===== src/rtl/dmem_arbiter.sv =====
// Data-memory arbiter: shares one single-port memory between the core load/store
// path and a host/loader port, sequencing each access as grant, access window, ack.
module dmem_arbiter #(
  parameter int unsigned WAIT_CYCLES = 1,
  parameter bit          HOST_PRIO   = 1'b0,
  parameter logic [4:0]  HOST_MEMI   = 5'd2
) (
  input  logic        clk,
  input  logic        rst_n,
  input  logic        c_req,
  input  logic        c_we,
  input  logic [4:0]  c_memi,
  input  logic [31:0] c_addr,
  input  logic [31:0] c_wdata,
  output logic        c_ack,
  output logic [31:0] c_rdata,
  output logic        c_stall,
  input  logic        h_req,
  input  logic        h_we,
  input  logic [31:0] h_addr,
  input  logic [31:0] h_wdata,
  output logic        h_ack,
  output logic [31:0] h_rdata,
  output logic        m_en,
  output logic        m_we,
  output logic [4:0]  m_memi,
  output logic [31:0] m_addr,
  output logic [31:0] m_wdata,
  input  logic [31:0] m_rdata,
  output logic        grant_host
);

  typedef enum logic [1:0] {IDLE, ACCESS, DONE} state_t;

  localparam logic [3:0] CNT_LOAD = 4'(WAIT_CYCLES - 1);

  state_t      state_q, state_d;
  logic [3:0]  cnt_q, cnt_d;
  logic        rr_host_q, rr_host_d;
  logic        we_q, we_d;
  logic        pick_host;

  logic        m_en_d, m_we_d, c_ack_d, h_ack_d, grant_host_d;
  logic [4:0]  m_memi_d;
  logic [31:0] m_addr_d, m_wdata_d, c_rdata_d, h_rdata_d;

  assign c_stall = c_req & ~c_ack;

  // All outputs are registered, so the next-state logic also computes their next values;
  // m_we is raised one cycle early so the strobe lands exactly on the last access cycle.
  always_comb begin
    state_d      = state_q;
    cnt_d        = cnt_q;
    rr_host_d    = rr_host_q;
    we_d         = we_q;
    pick_host    = 1'b0;
    m_en_d       = m_en;
    m_we_d       = 1'b0;
    m_memi_d     = m_memi;
    m_addr_d     = m_addr;
    m_wdata_d    = m_wdata;
    c_ack_d      = 1'b0;
    h_ack_d      = 1'b0;
    c_rdata_d    = c_rdata;
    h_rdata_d    = h_rdata;
    grant_host_d = grant_host;

    case (state_q)
      IDLE: begin
        grant_host_d = 1'b0;
        m_en_d       = 1'b0;
        if (c_req || h_req) begin
          pick_host    = h_req & (~c_req | HOST_PRIO | ~rr_host_q);
          state_d      = ACCESS;
          cnt_d        = CNT_LOAD;
          rr_host_d    = pick_host;
          grant_host_d = pick_host;
          m_en_d       = 1'b1;
          if (pick_host) begin
            we_d      = h_we;
            m_memi_d  = HOST_MEMI;
            m_addr_d  = h_addr;
            m_wdata_d = h_wdata;
          end else begin
            we_d      = c_we;
            m_memi_d  = c_memi;
            m_addr_d  = c_addr;
            m_wdata_d = c_wdata;
          end
          m_we_d = (CNT_LOAD == 4'd0) ? we_d : 1'b0;
        end
      end
      ACCESS: begin
        if (cnt_q == 4'd0) begin
          state_d = DONE;
          m_en_d  = 1'b0;
          if (!we_q) begin
            if (grant_host) h_rdata_d = m_rdata;
            else            c_rdata_d = m_rdata;
          end
          if (grant_host) h_ack_d = 1'b1;
          else            c_ack_d = 1'b1;
        end else begin
          cnt_d  = cnt_q - 4'd1;
          m_we_d = (cnt_q == 4'd1) ? we_q : 1'b0;
        end
      end
      DONE: begin
        state_d      = IDLE;
        m_en_d       = 1'b0;
        grant_host_d = 1'b0;
      end
      default: state_d = IDLE;
    endcase
  end

  always_ff @(posedge clk or negedge rst_n) begin
    if (!rst_n) begin
      state_q    <= IDLE;
      cnt_q      <= '0;
      rr_host_q  <= 1'b1;
      we_q       <= 1'b0;
      m_en       <= 1'b0;
      m_we       <= 1'b0;
      m_memi     <= '0;
      m_addr     <= '0;
      m_wdata    <= '0;
      c_ack      <= 1'b0;
      h_ack      <= 1'b0;
      c_rdata    <= '0;
      h_rdata    <= '0;
      grant_host <= 1'b0;
    end else begin
      state_q    <= state_d;
      cnt_q      <= cnt_d;
      rr_host_q  <= rr_host_d;
      we_q       <= we_d;
      m_en       <= m_en_d;
      m_we       <= m_we_d;
      m_memi     <= m_memi_d;
      m_addr     <= m_addr_d;
      m_wdata    <= m_wdata_d;
      c_ack      <= c_ack_d;
      h_ack      <= h_ack_d;
      c_rdata    <= c_rdata_d;
      h_rdata    <= h_rdata_d;
      grant_host <= grant_host_d;
    end
  end

endmodule


===== config.mk =====
export PLATFORM = ihp-sg13g2
export DESIGN_NAME = dmem_arbiter
export DESIGN_NICKNAME = d
export VERILOG_FILES = /design/src/rtl/dmem_arbiter.sv
export SDC_FILE = /design/constraint.sdc
export NUM_CORES = 1
export LEC_CHECK = 0
export ABC_AREA = 1
export ABC_CLOCK_PERIOD_IN_PS = 1100
export BUFFER_PORTS_ARGS = -buffer_cell sg13g2_buf_4
export CAP_MARGIN = 20
export CORE_AREA = 20 20 177 180
export CTS_CLUSTER_DIAMETER = 50
export DETAILED_ROUTE_END_ITERATION = 10
export DIE_AREA = 0 0 197 200
export HOLD_SLACK_MARGIN = 0.06
export PLACE_DENSITY_LB_ADDON = 0.25
export SYNTH_ARGS = -nofsm -noshare
export SYNTH_HDL_FRONTEND = slang
export SYNTH_SLANG_ARGS = --single-unit

===== constraint.sdc =====
create_clock -name clk -period 1.1 [get_ports clk]
set_input_delay 0.22 -clock clk [delete_from_list [all_inputs] [get_ports clk]]
set_output_delay 0.22 -clock clk [all_outputs]
set_load 0.05 [all_outputs]

===== ihp-sg13g2_excerpts/config.mk =====
# Excerpt of ihp-sg13g2/config.mk
# A value set with ?= is a default, which the design's own settings replace.
export DONT_USE_CELLS += \
sg13g2_lgcp_1 \
sg13g2_sighold \
sg13g2_slgcp_1 \
sg13g2_dfrbp_2
export IO_PLACER_V ?= Metal2
export IO_PLACER_H ?= Metal3
export MIN_ROUTING_LAYER    ?= Metal2
export MAX_ROUTING_LAYER    ?= Metal5

===== ihp-sg13g2_excerpts/tech.lef =====
# Excerpt of ihp-sg13g2/lef/sg13g2_tech.lef
LAYER Metal2
  TYPE ROUTING ;
  DIRECTION VERTICAL ;
  PITCH 0.48 ;
  WIDTH 0.20 ;
END Metal2
LAYER Metal3
  TYPE ROUTING ;
  DIRECTION HORIZONTAL ;
  PITCH 0.42 ;
  WIDTH 0.20 ;
END Metal3
LAYER Metal4
  TYPE ROUTING ;
  DIRECTION VERTICAL ;
  PITCH 0.48 ;
  WIDTH 0.20 ;
END Metal4
LAYER Metal5
  TYPE ROUTING ;
  DIRECTION HORIZONTAL ;
  PITCH 0.42 ;
  WIDTH 0.20 ;
END Metal5
# Excerpt of ihp-sg13g2/lef/sg13g2_stdcell.lef
SITE CoreSite
  CLASS CORE ;
  SIZE 0.48 BY 3.78 ;
END CoreSite

===== ihp-sg13g2_excerpts/setRC.tcl =====
# Excerpt of ihp-sg13g2/setRC.tcl
# kohm/um and pF/um, for estimates until the routed wires are extracted.
set_layer_rc -layer Metal2 -resistance 2.53519E-03 -capacitance 1.69121E-04
set_layer_rc -layer Metal3 -resistance 1.54329E-03 -capacitance 1.82832E-04
set_layer_rc -layer Metal4 -resistance 6.31424E-04 -capacitance 1.66454E-04
set_layer_rc -layer Metal5 -resistance 6.84051E-04 -capacitance 8.57431E-05
set_wire_rc -signal -resistance 2.07259E-03 -capacitance 1.73072E-04
set_wire_rc -clock -resistance 2.48603E-03 -capacitance 1.44812E-04

===== ihp-sg13g2_excerpts/cells.lib =====
/* An excerpt, not the whole library; the values are those that the flow read. Cells: for some kinds
   of gate, the type with the most instances after synthesis of the first run. Some cells of the
   worst setup path after synthesis of the first run are included. Some of that path's arcs have
   their delay table, in full. Everything else is left out. */
/* ihp-sg13g2/lib/sg13g2_stdcell_typ_1p20V_25C.lib */
library (sg13g2_stdcell_typ_1p20V_25C) {
  delay_model : table_lookup;
  capacitive_load_unit (1,pf);
  leakage_power_unit : "1pW";
  time_unit : "1ns";
  voltage_unit : "1V";
  nom_temperature : 25;
  nom_voltage : 1.2;
  operating_conditions (sg13g2_stdcell_typ_1p20V_25C) {
    process : 1;
    temperature : 25;
    voltage : 1.2;
  }
  lu_table_template (TIMING_DELAY_7x7ds1) {
    variable_1 : input_net_transition;
    variable_2 : total_output_net_capacitance;
  }
  cell (sg13g2_buf_8) {
    area : 23.5872;
    pin (X) {
      direction : "output";
      function : "A";
      timing () {
        related_pin : "A";
        timing_sense : positive_unate;
        timing_type : combinational;
        cell_rise (TIMING_DELAY_7x7ds1) {
          index_1 ("0.0186, 0.0966, 0.174, 0.3294, 0.6408, 1.263, 2.5074");
          index_2 ("0.001, 0.1872, 0.312, 0.5184, 0.864, 1.44, 2.4");
          values ( \
            "0.0558704, 0.128711, 0.172578, 0.244419, 0.365035, 0.565099, 0.898737", \
            "0.0936785, 0.167695, 0.211413, 0.283443, 0.403843, 0.604508, 0.938082", \
            "0.118276, 0.194256, 0.23788, 0.309986, 0.430223, 0.630608, 0.964049", \
            "0.153844, 0.234287, 0.277558, 0.348997, 0.468887, 0.668695, 1.00243", \
            "0.202884, 0.292883, 0.335451, 0.406911, 0.526009, 0.725633, 1.05896", \
            "0.269509, 0.377137, 0.419155, 0.489546, 0.608051, 0.806617, 1.13888", \
            "0.359444, 0.487487, 0.536873, 0.606497, 0.725066, 0.923544, 1.25452" \
          );
        }
      }
    }
    pin (A) {
      direction : "input";
      capacitance : 0.00856578;
    }
  }
  cell (sg13g2_dfrbpq_1) {
    area : 48.9888;
    cell_leakage_power : 510.516;
    pin (Q) {
      direction : "output";
      function : "IQ";
    }
    pin (CLK) {
      direction : "input";
      capacitance : 0.00276968;
    }
    pin (D) {
      direction : "input";
      capacitance : 0.00141962;
    }
    pin (RESET_B) {
      direction : "input";
      capacitance : 0.00508666;
    }
    ff (IQ,IQN) {
      clear : "RESET_B'";
      clocked_on : "CLK";
      next_state : "D";
    }
  }
  cell (sg13g2_inv_1) {
    area : 5.4432;
    cell_leakage_power : 63.0032;
    pin (Y) {
      direction : "output";
      function : "!(A)";
    }
    pin (A) {
      direction : "input";
      capacitance : 0.00286745;
    }
  }
  cell (sg13g2_nand2_1) {
    area : 7.2576;
    cell_leakage_power : 81.2456;
    pin (Y) {
      direction : "output";
      function : "!(A*B)";
    }
    pin (A) {
      direction : "input";
      capacitance : 0.00288593;
    }
    pin (B) {
      direction : "input";
      capacitance : 0.00297812;
    }
  }
  cell (sg13g2_nand3_1) {
    area : 9.072;
    pin (Y) {
      direction : "output";
      function : "!(A*B*C)";
      timing () {
        related_pin : "A";
        timing_sense : negative_unate;
        timing_type : combinational;
        cell_fall (TIMING_DELAY_7x7ds1) {
          index_1 ("0.0186, 0.0966, 0.174, 0.3294, 0.6408, 1.263, 2.5074");
          index_2 ("0.001, 0.0234, 0.039, 0.0648, 0.108, 0.18, 0.3");
          values ( \
            "0.0439296, 0.180243, 0.273306, 0.426913, 0.684112, 1.11264, 1.82685", \
            "0.0694206, 0.217081, 0.310674, 0.464647, 0.722055, 1.15111, 1.86538", \
            "0.0856332, 0.252329, 0.347774, 0.502035, 0.759518, 1.18809, 1.90242", \
            "0.108146, 0.311207, 0.416124, 0.575859, 0.834069, 1.2623, 1.97746", \
            "0.140848, 0.401689, 0.527262, 0.708536, 0.98259, 1.41476, 2.12781", \
            "0.187646, 0.531913, 0.692326, 0.915855, 1.23504, 1.70455, 2.43509", \
            "0.254861, 0.712685, 0.926169, 1.21319, 1.61689, 2.17871, 2.99382" \
          );
        }
      }
    }
    pin (A) {
      direction : "input";
      capacitance : 0.00287977;
    }
    pin (B) {
      direction : "input";
      capacitance : 0.00300949;
    }
    pin (C) {
      direction : "input";
      capacitance : 0.00297917;
    }
  }
  cell (sg13g2_nor3_2) {
    area : 16.3296;
    pin (Y) {
      direction : "output";
      function : "!(A+B+C)";
      timing () {
        related_pin : "A";
        timing_sense : negative_unate;
        timing_type : combinational;
        cell_rise (TIMING_DELAY_7x7ds1) {
          index_1 ("0.0186, 0.0966, 0.174, 0.3294, 0.6408, 1.263, 2.5074");
          index_2 ("0.001, 0.0468, 0.078, 0.1296, 0.216, 0.36, 0.6");
          values ( \
            "0.0698204, 0.274513, 0.411829, 0.638429, 1.01783, 1.65016, 2.70379", \
            "0.0948904, 0.301871, 0.439684, 0.66699, 1.04692, 1.67923, 2.73304", \
            "0.109775, 0.323608, 0.461461, 0.688967, 1.06903, 1.70201, 2.75691", \
            "0.128533, 0.362803, 0.502901, 0.731004, 1.11134, 1.74478, 2.79978", \
            "0.149125, 0.428172, 0.57874, 0.814054, 1.19694, 1.83053, 2.88534", \
            "0.168562, 0.527175, 0.698296, 0.957682, 1.35908, 2.00138, 3.05584", \
            "0.199321, 0.666973, 0.881741, 1.18385, 1.63132, 2.31513, 3.39595" \
          );
        }
      }
    }
    pin (A) {
      direction : "input";
      capacitance : 0.00575969;
    }
    pin (B) {
      direction : "input";
      capacitance : 0.0057518;
    }
    pin (C) {
      direction : "input";
      capacitance : 0.00557185;
    }
  }
}

# Word level (Yosys, flattened, before mapping)
# Cells that the tools add are included.
# totals
reg_bits	146
input_bits	171
wordCells	66
out_inout_bits	139
# classes
n_reduce_logical	12
n_mux	25
n_eq_ne	6
add_sub_neg	1
bitwise	8
# ops
op	count
$mux 32	2
$mux 1	13
$mux 4	2
$pmux 4 s2	1
$reduce_and 4->1	2
$ne 2x2->1 const B	3
$reduce_and 2->1	3
$mux 5	1
$not 1->1	5
$eq 4x1->1 const B	1
$logic_not 4->1	1
$mux 2	2
$pmux 1 s2	2
$pmux 2 s2	1
$reduce_bool 2->1	2
$sub 4x1->4 const B	1
$pmux 1 s3	1
$reduce_and 3->1	1
$reduce_bool 3->1	1
$and 1x1->1	2
$eq 2x1->1 const B	1
$eq 2x2->1 const B	1
$logic_not 2->1	1
$logic_or 1x1->1	1
$or 1x1->1	1

# Depth between registers and ports, before layout
# Gate-level depths: netlist of the first run.
# logic_depth
ltp_word	6
mapped_depth	9
depth_no_buf	7

# Least setup slack after synthesis of the first run
# OpenSTA, ideal clock, no wires.
# synth_path
path_type	register to register
from	register grant_host
to	register h_rdata[15]
setup_slack_ns	0.049
arrival_time_ns	0.932
t_required_ns	0.982
path_buffers	1
path_stages_with_launch	6
setup_time_ns	0.118
cell_sequence	dfrbpq_1 > inv_1 > nor3_2 > buf_8 > nand3_1 > nand2_1
# synth_via
elab_chain_cells	1
# synth_rtl
item	line	text
start: declaration	30	output logic grant_host
start signal: assignment	147	grant_host <= grant_host_d;
$reduce_and 4->1 (no source line)	-	
end signal: assignment	146	h_rdata <= h_rdata_d;
end: declaration	23	output logic [31:0] h_rdata,
# No other way between the ends.
# A chain may end at the register's enable or synchronous reset.

# Worst setup path after layout of the first run
# layout_path
from	register rr_host_q
to	register m_addr[0]
# layout_via
elab_chain_cells	4
# layout_rtl
item	line	text
start: declaration	39	logic rr_host_q, rr_host_d;
start signal: assignment	136	rr_host_q <= rr_host_d;
$not 1->1	73	pick_host = h_req & (~c_req | HOST_PRIO | ~rr_host_q);
$or 1x1->1	73	
$and 1x1->1	73	
$mux 32	79	if (pick_host) begin
end signal: assignment	141	m_addr <= m_addr_d;
end: declaration	27	output logic [31:0] m_addr,
# No other way between the ends.

# The excerpt's cells in the synthesized netlist of the first run
# synth_cells_by_type
lib_cell	count	area_um2
nand2_1	201	1458.8
dfrbpq_1	146	7152.4
inv_1	78	424.6
nand3_1	70	635.0
buf_8	6	141.5
nor3_2	2	32.7
other types (16)	207	1987.9
total	710	11832.8

# Cell delays on the worst setup path before layout of the first run
# OpenSTA, ideal clock, no wires.
# synth_launch
path_type	register to register
launch_clock_arrival_ns	0.0000
# synth_arcs
lib_cell	arc	edge_in_out	in_slew_ns	output_load_pF	cell_delay_ns
dfrbpq_1	CLK to Q	rise to rise	0.0000	0.0617	0.3191
inv_1	A to Y	rise to fall	0.2567	0.0119	0.1166
nor3_2	A to Y	fall to rise	0.0854	0.0349	0.2441
buf_8	A to X	rise to rise	0.2523	0.0292	0.1480
nand3_1	A to Y	rise to fall	0.0385	0.0029	0.0620
nand2_1	B to Y	fall to rise	0.0626	0.0014	0.0423
# synth_path_end
arrival_time_ns	0.9322
t_required_ns	0.9816
setup_slack_ns	0.0493

==> flow_summary.yaml, run 1 <==
outcome:
  status: "finished with violations"
  violations: "fanout limit, setup timing"
power_and_ir_drop:
  power_density_mw_per_mm2: 1456
  leakage_nw: 482.5
  vdd_drop_max_mv: 21.80
clock_network:
  clock_latency_ps: 370
  clk_path_buf_depth: 3
  htreeDepth: 5
  path_clk_slew_ps: 30
  cts_tree: "done"
  clock_sink_count: 146
  cts_root_buffer: "buf_8"
  cts_made_buffers: 49
finish:
  finish.instance_area_mm2: 0.02117
  diodes: 0
  syn2layout_area_growth_pct: 78.83
  final_common_cell: "buf_4"
  drive_gt1_share_pct: 34.74
  final_cell_mix: "322 x buf_4, 199 x nand2_1, 143 x dfrbpq_1"
  num-nets-final: 1466
global_route:
  antenna_found_initial: 0
  grt_pass1_wl_um: 65250
  grt_pass1_vias: 7918
  grt_overflow: 0
  grt_max_degree: 17
  grt_usage_pct: 15.10
logic_synthesis:
  synth.avg_cell_area_um2: 16.67
  ys_ff_latch: 146
  syn_area_mm2: 0.01184
  synth-seq-area-share_pct: 60.45
  synth_nets: 881
  synthCells: 710
  yosys_warnings: 1
  ys_types: 22
placed_design:
  dp_hpwl_um: 26900
  port_buffers: 309
  gp_congestion: 0.6292
  postPlaceCellArea_mm2: 0.01704
  place_ws_ps: -38.85
sta:
  drv_slew: 0
  min_period_over_period_pct: 103.0
  worstMarginPinSlew_ps: 257.1
  period_needed_ps: 1133
  drv_fanout: 1
  layout_setup_ws_ps: -33.12
  clock.fmax_mhz: 882.5
  finalSetupViolations: 3
  hold_viol_final: 0
  relSlewSlack_pct: 89.75
  rsz0062_at_grt: "true"
  fin_skew_ps: 8.001
routing:
  wirelength_um: 47280
  avgRoutedWirePerCell_um: 36.17
  ant_nets: 0
  dr.pass1.iters: 4
  drc: 0
  drt-initial-drc-count: 852
  vias: 8174
  vias_per_cell: 6.254
floorplanning:
  die_h_um: 200
  taps: 0
  core-area_mm2: 0.02425
  rows: 41
  die_w_um: 197
  boundaryPins: 310
  die-area_mm2: 0.03940
  start_util_pct: 48.80
job:
  drv_cap: 0
setup_path:
  arrival_ps: 1340
  end_kind: "register"
  path_class: "reg2reg"
  required_ps: 1310
  cp_max_fo: 8
  start_kind: "register"
min_path:
  hold_path_class: "in2reg"
[per-layer routing]
metal   vias to the layer above  GRT usage, %  wire length, um
Metal1                     3647             -                -
Metal2                     3905         39.82            22740
Metal3                      614         20.96            18900
Metal4                        8         2.290             5616
Metal5                        -             0               25
[cell usage after synthesis]
library cell	instances	area, um2
nand2_2	1	10.89
nor2_2	4	43.55
xor2_1	1	14.52
xnor2_1	1	14.52
nor3_2	2	32.66
buf_2	8	72.58
a21oi_1	65	589.7
buf_1	31	225.0
o21ai_1	13	117.9
dfrbpq_1	146	7152
a21o_1	1	12.70
a22oi_1	66	716.0
inv_2	2	14.52
nor2_1	3	21.77
nand2b_1	3	27.22
nor2b_1	1	9.072
buf_8	6	141.5
nand2_1	201	1459
inv_1	78	424.6
nand3_1	70	635.0
buf_4	6	87.09
nand4_1	1	10.89
[report_power, final]
part	switching [mW]	internal [mW]	total, mW
Clock	2.06	4.35	6.41
Sequential	1.13	10.6	11.8
Combinational	7.98	4.66	12.6
Total	11.2	19.6	30.8
[worst paths after layout]
kind | end | from | cells past startpoint | slack, ps
max | m_addr[0] | rr_host_q | 6 | -30
min | m_wdata[14] | c_wdata[14] | 3 | 80
max reg2reg | m_addr[0] | rr_host_q | 6 | -30
min reg2reg | c_rdata[25] | c_rdata[25] | 2 | 290
max in group asynchronous | m_wdata[22] | rst_n | 3 | 590
min in group asynchronous | m_addr[23] | rst_n | 2 | 180
[critical path: stages (launching register included)]
cell,delay [ps]
dfrbpq_1,190
inv_1,90
a21oi_2,120
buf_4,150
buf_2,150
nand2_1,100
a22oi_1,170
[flip-flops by register name, indices dropped and copies added (netlist names), 2 cells and up]
signal,count
c_rdata,32
h_rdata,32
m_addr,32
m_wdata,32
m_memi,5
cnt_q,4
state_q,2
[cell families (layout without fill, tap and decap cells)]
logic type / count (synthesis) / count (layout) / share of synthesized area, %
XOR/XNOR: 2 / 2 / 0.2453
buffers and inverters: 131 / 728 / 8.157
flip-flops: 146 / 146 / 60.45
AO/OA/AOI/OAI: 145 / 145 / 12.14
AND/OR/NAND/NOR: 286 / 286 / 19.01
[cell type report]
| class | count | area, um2 |
|---|---|---|
| repair buffers | 585 | 8196 |
| flip-flops and latches | 146 | 7158 |
| multi-input cells | 433 | 3792 |
| fillers | 609 | 3086 |
| clock buffers | 49 | 1504 |
| inverters | 80 | 439.1 |
| clock inverters | 14 | 76.20 |
[metrics by stage]
stage	TNS [ps]	hold slack [ps]	cells	util, %	total power, mW
detailed placement	-92.80	280.9	1093	70.25	22.96
global placement	-266.0	278.3	1093	70.25	22.77
global route	-943.8	61.06	1307	87.27	31.76
CTS	0	60.03	1296	86.23	29.65
finish	-47.63	78.57	1307	87.27	30.82
floorplan	0	266.4	710	-	17.94
[what timing repair did]
action | 4_1_cts | 5_1_grt
gates resized for setup | 2 | 39
setup endpoints to repair | 5 | 88
setup buffers | 0 | 10
hold buffers | 140 | 1
pin swaps | 0 | 13
hold endpoints to repair | 130 | 1
gates cloned | 0 | 0
Note: power is estimated with default switching activity, not from simulation.
==> run 2, diff against run 1 <==
- PLACE_DENSITY: default -> 0.85
- PLACE_DENSITY_LB_ADDON: 0.25 -> default
- SKIP_LAST_GASP: default -> 1
==> run 2 against run 1 <==
  * The run still ends with fanout limit, setup timing unresolved
  * Power grew 4.1%
  * Largest cell class unchanged
  * First-iteration DRC count increased by 4.5%
  * Core utilization rose by 1.6 points
  * Register-to-register slack got worse by 100 ps
  * Sequential power about the same
  * Sequential share of layout area decreased by 0.60 points
  * Non-clock buffer count up 19
  * Routed wire length grew 15%
  * Sequential cell count stayed put
  * Hold slack worse by 16 ps
==> flow_summary.yaml, run 2 (synthesized netlist as in run 1, its figures left out) <==
sta:
  rsz0062_at_grt: "true"
  setup_tns_ps: -2233
  drv_slew: 0
  layout_setup_ws_ps: -136.3
  drv_fanout: 1
  hold_viol_final: 0
  relSlewSlack_pct: 88.77
  hold_ws_ps: 62.67
  clock.fmax_mhz: 808.9
  min_period_over_period_pct: 112.4
  finalSetupViolations: 50
  period_needed_ps: 1236
  fin_skew_ps: 21.42
  worstMarginPinSlew_ps: 281.6
power_and_ir_drop:
  p_sw_mw: 11.98
  totalPowerFinal_mw: 32.08
  internal_power_mw: 20.10
  clkPwrFrac_pct: 20.3
  vdd_drop_max_mv: 30.75
  comb_power_share_pct: 42.7
  power_density_mw_per_mm2: 1488
  leakage_nw: 467.3
  p_seq_share_pct: 37.0
  power.share.switching_pct: 37.34
floorplanning:
  die_w_um: 197
  boundaryPins: 310
  rows: 41
  die-area_mm2: 0.03940
  core-area_mm2: 0.02425
  start_util_pct: 48.80
  taps: 0
  die_h_um: 200
setup_path:
  arrival_ps: 1470
  worst-r2r-setup-slack_ps: -140
  worstRegToRegCells: 8
  r2r_end: "h_rdata[31]"
  r2r_start: "cnt_q[0]"
  required_ps: 1340
  critPathLaunch: "cnt_q[0]"
  end_kind: "register"
  path_class: "reg2reg"
  start_kind: "register"
  cp_max_fo: 7
  endpoint: "h_rdata[31]"
clock_network:
  cts_made_buffers: 49
  cts_tree: "done"
  htreeDepth: 5
  clock_latency_ps: 380
  clk_path_buf_depth: 3
  path_clk_slew_ps: 30
  cts_root_buffer: "buf_8"
  clock_sink_count: 146
routing:
  dr.pass1.iters: 5
  drc: 0
  drt-initial-drc-count: 890
  vias_per_cell: 6.729
  ant_nets: 0
  avgRoutedWirePerCell_um: 40.89
  wirelength_um: 54220
  vias: 8922
finish:
  final_cell_mix: "324 x buf_4, 188 x nand2_1, 141 x dfrbpq_1"
  final_common_cell: "buf_4"
  utilization_pct: 88.88
  diodes: 0
  finish.instance_area_mm2: 0.02156
  fillers: 595
  syn2layout_area_growth_pct: 82.13
  drive_gt1_share_pct: 35.82
  num-nets-final: 1485
outcome:
  violations: "fanout limit, setup timing"
  status: "finished with violations"
placed_design:
  dp_hpwl_um: 28260
  postPlaceCellArea_mm2: 0.01704
  gp_congestion: 0.6271
  port_buffers: 309
global_route:
  grt_pass1_wl_um: 70280
  grt_max_degree: 17
  grt_pass1_vias: 8122
  grt_usage_pct: 16.42
  antenna_found_initial: 0
  grt_overflow: 0
min_path:
  hold_path_class: "in2reg"
job:
  drv_cap: 0
## run 2: worst max-delay path: stages, from the launching register on
cell      delay, ps
dfrbpq_1        180
nor2_2           90
nand2_2          90
buf_2           110
nor3_2          150
buf_8           130
buf_1           110
nand3_1         150
nand2_1         100
## run 2: how the worst min path moves through the flow
stage / cells after the start / endpoint / start / slack (ps)
floorplan: 1 / cnt_q[3] / cnt_q[3] / 270
global placement: 1 / cnt_q[3] / cnt_q[3] / 280
detailed placement: 1 / cnt_q[3] / cnt_q[3] / 280
CTS: 3 / m_addr[15] / c_addr[15] / 60
global route: 3 / m_wdata[7] / c_wdata[7] / 40
finish: 3 / m_wdata[7] / c_wdata[7] / 60
## run 2: area by class of cell
class / count / area, um2 / area share, %
timing repair buffer: 604 / 8529 / 39.57
sequential: 146 / 7161 / 33.22
multi-input combinational: 433 / 3845 / 17.84
clock buffer: 49 / 1504 / 6.978
inverter: 80 / 439.1 / 2.037
clock inverter: 14 / 76.20 / 0.3535
## run 2: what timing repair did
| action | CTS | global route |
|---|---|---|
| setup buffers | 3 | 33 |
| resized for setup | 2 | 84 |
| hold buffers | 135 | 2 |
| hold endpoints to repair | 130 | 2 |
| gates cloned | 0 | 0 |
| setup endpoints to repair | 9 | 134 |
| pin swaps | 1 | 40 |
## run 2: per-stage QoR
stage               setup WS [ps]  instances
floorplan                   49.34        710
global placement            46.72       1093
detailed placement         -8.519       1093
CTS                        -4.372       1294
global route               -178.9       1326
finish                     -136.3       1326
## run 2: layer usage
| layer | global-route usage (%) | up-vias | wire length [um] | share of wire [%] |
|---|---|---|---|---|
| Metal4 | 3.549 | 26 | 7996 | 15 |
| Metal3 | 20.64 | 861 | 19550 | 36 |
| Metal2 | 44.53 | 4353 | 26300 | 49 |
| Metal1 | - | 3682 | - | - |
| Metal5 | 0.3709 | - | 373 | 0.69 |
## run 2: power by group through the flow
stage | combinational [mW] | clock (mW) | sequential (mW)
finish | 13.7 | 6.52 | 11.9
global route | 14.2 | 6.72 | 12.0
floorplan | 2.71 | 0 | 15.2
CTS | 12.0 | 6.28 | 11.6
global placement | 11.3 | 0 | 11.5
detailed placement | 11.5 | 0 | 11.6
==> run 3, diff against run 2 <==
- CORE_AREA: 20 20 177 180 -> 18 18 160 191
- CTS_BUF_LIST: default -> sg13g2_buf_8
- DIE_AREA: 0 0 197 200 -> 0 0 178 209
- PLACE_DENSITY: 0.85 -> 0.87
==> run 3 against run 2 <==
  * The flow still finishes with violations (fanout limit, setup timing)
  * Register-to-register slack gained 110 ps
  * Setup slack gained 110 ps
  * Die area shrank 5.6%
  * Routed wire length shrank 35%
  * Maximum frequency grew 9.8%
  * Sequential power is essentially flat
  * Largest cell class is now registers
  * Largest power group unchanged
==> flow_summary.yaml, run 3 (synthesized netlist as in run 1, its figures left out) <==
outcome:
  status: "finished with violations"
  violations: "fanout limit, setup timing"
global_route:
  grt_usage_pct: 12.31
  grt_max_degree: 17
  antenna_found_initial: 0
  grt_pass1_wl_um: 51600
  grt_pass1_vias: 6895
  grt_overflow: 0
routing:
  wl_metal3_um: 15250
  drt-initial-drc-count: 377
  drc: 0
  ant_nets: 0
  routed-wl-metal4_um: 1217
  drt-metal2-wl_um: 18640
  avgRoutedWirePerCell_um: 29.68
  vias: 6753
  dr.pass1.iters: 4
  vias_per_cell: 5.708
  wirelength_um: 35120
finish:
  final_cell_mix: "322 x buf_4, 199 x nand2_1, 143 x dfrbpq_1"
  diodes: 0
  syn2layout_area_growth_pct: 58.18
  num-nets-final: 1342
  final_common_cell: "buf_4"
  drive_gt1_share_pct: 37.87
  fillers: 950
sta:
  fin_skew_ps: 4.568
  rsz0062_at_grt: "true"
  worstMarginPinSlew_ps: 222.6
  finalSetupViolations: 1
  relSlewSlack_pct: 91.12
  layout_setup_ws_ps: -26.09
  setup_tns_ps: -26.09
  drv_slew: 0
  min_period_over_period_pct: 102.4
  drv_fanout: 1
  clock.fmax_mhz: 888.0
  period_needed_ps: 1126
  hold_viol_final: 0
min_path:
  min-delay-start: "c_memi[0]"
  hold_path_class: "in2reg"
floorplanning:
  start_util_pct: 49.14
  taps: 0
  core-area_mm2: 0.02409
  die_w_um: 178
  rows: 45
  die-area_mm2: 0.03720
  boundaryPins: 310
  die_h_um: 209
power_and_ir_drop:
  leakage_nw: 530.9
  clkPwrFrac_pct: 17.6
  vdd_drop_max_mv: 16.70
  power.share.switching_pct: 35.43
  comb_power_share_pct: 41.7
  power_density_mw_per_mm2: 1525
  p_seq_share_pct: 40.6
  p_sw_mw: 10.11
  totalPowerFinal_mw: 28.55
  internal_power_mw: 18.43
setup_path:
  end_kind: "register"
  arrival_ps: 1290
  critPathLaunch: "state_q[0]"
  r2r_start: "state_q[0]"
  start_kind: "register"
  required_ps: 1260
  path_class: "reg2reg"
  cp_max_fo: 8
clock_network:
  clk_path_buf_depth: 3
  cts_root_buffer: "buf_8"
  htreeDepth: 5
  cts_tree: "done"
  clock_sink_count: 146
  cts_made_buffers: 49
  clock_latency_ps: 300
  path_clk_slew_ps: 30
placed_design:
  port_buffers: 309
  place_ws_ps: -236.4
  dp_hpwl_um: 27660
  gp_congestion: 0.6269
job:
  drv_cap: 0
## run 3: changes by cell type in the layout (fill, tap and decap cells not counted), moves of 2 or more
cell	previous run	this run
buf_4	324	322
a21oi_2	14	7
nand2_1	188	199
nand2_2	14	3
dfrbpq_1	141	143
dlygate4sd3_1	137	0
buf_1	83	85
buf_8	56	70
a21oi_1	51	58
buf_2	34	32
buf_16	19	1
dfrbpq_2	5	3
## run 3: path summary, 6_finish.rpt
kind	to	slack, ps	cells after the start
worst max-delay path	m_wdata[23]	-30	9
min in group asynchronous	m_wdata[1]	220	2
worst min register to register	c_rdata[5]	290	2
max in group asynchronous	c_rdata[7]	490	3
worst min-delay path	m_memi[0]	90	3
worst max register to register	m_wdata[23]	-30	9
## run 3: power groups by stage
stage	clock network (mW)	registers, mW	logic, mW
6_report	5.04	11.6	11.9
5_1_grt	5.33	11.8	12.6
4_1_cts	5.06	11.6	11.6
3_5_place_dp	0	11.6	11.5
3_3_place_gp	0	11.5	11.2
2_1_floorplan	0	15.2	2.71
## run 3: critical path, cell delays in order (launching register included)
cell and delay [ps]:
dfrbpq_2 190, nor2_2 90, o21ai_1 120, buf_4 110, buf_1 80, buf_8 90, buf_8 80, buf_8 80
a21oi_2 60, a22oi_1 90
## run 3: final cells by class
cell class | count | area [um2] | share of cell area [%]
Timing Repair Buffer | 461 | 6122 | 32.70
Inverter | 80 | 439.1 | 2.345
Clock buffer | 49 | 1156 | 6.174
Clock inverter | 14 | 76.20 | 0.4071
Multi-Input combinational cell | 433 | 3770 | 20.14
Sequential cell | 146 | 7158 | 38.23
## run 3: routing by layer
| metal | share of wire [%] | global-route usage (%) |
|---|---|---|
| Metal5 | 0.011 | 0 |
| Metal4 | 3.5 | 0.4700 |
| Metal3 | 43 | 19.00 |
| Metal2 | 53 | 30.90 |
## run 3: repair_timing
action | CTS | global route
setup buffers | 1 | 22
endpoints found under the setup margin | 8 | 83
resized for setup | 7 | 38
pin swaps | 0 | 12
hold buffers | 0 | 0
## run 3: stage by stage
step	hold WS, ps	cells	instance area, um2	utilization, %
2_1_floorplan	266.4	710	11840	-
3_3_place_gp	276.5	1096	17110	71.05
3_5_place_dp	281.6	1098	17130	71.11
4_1_cts	76.29	1161	18380	76.32
5_1_grt	61.19	1183	18720	77.73
6_report	86.94	1183	18720	77.73
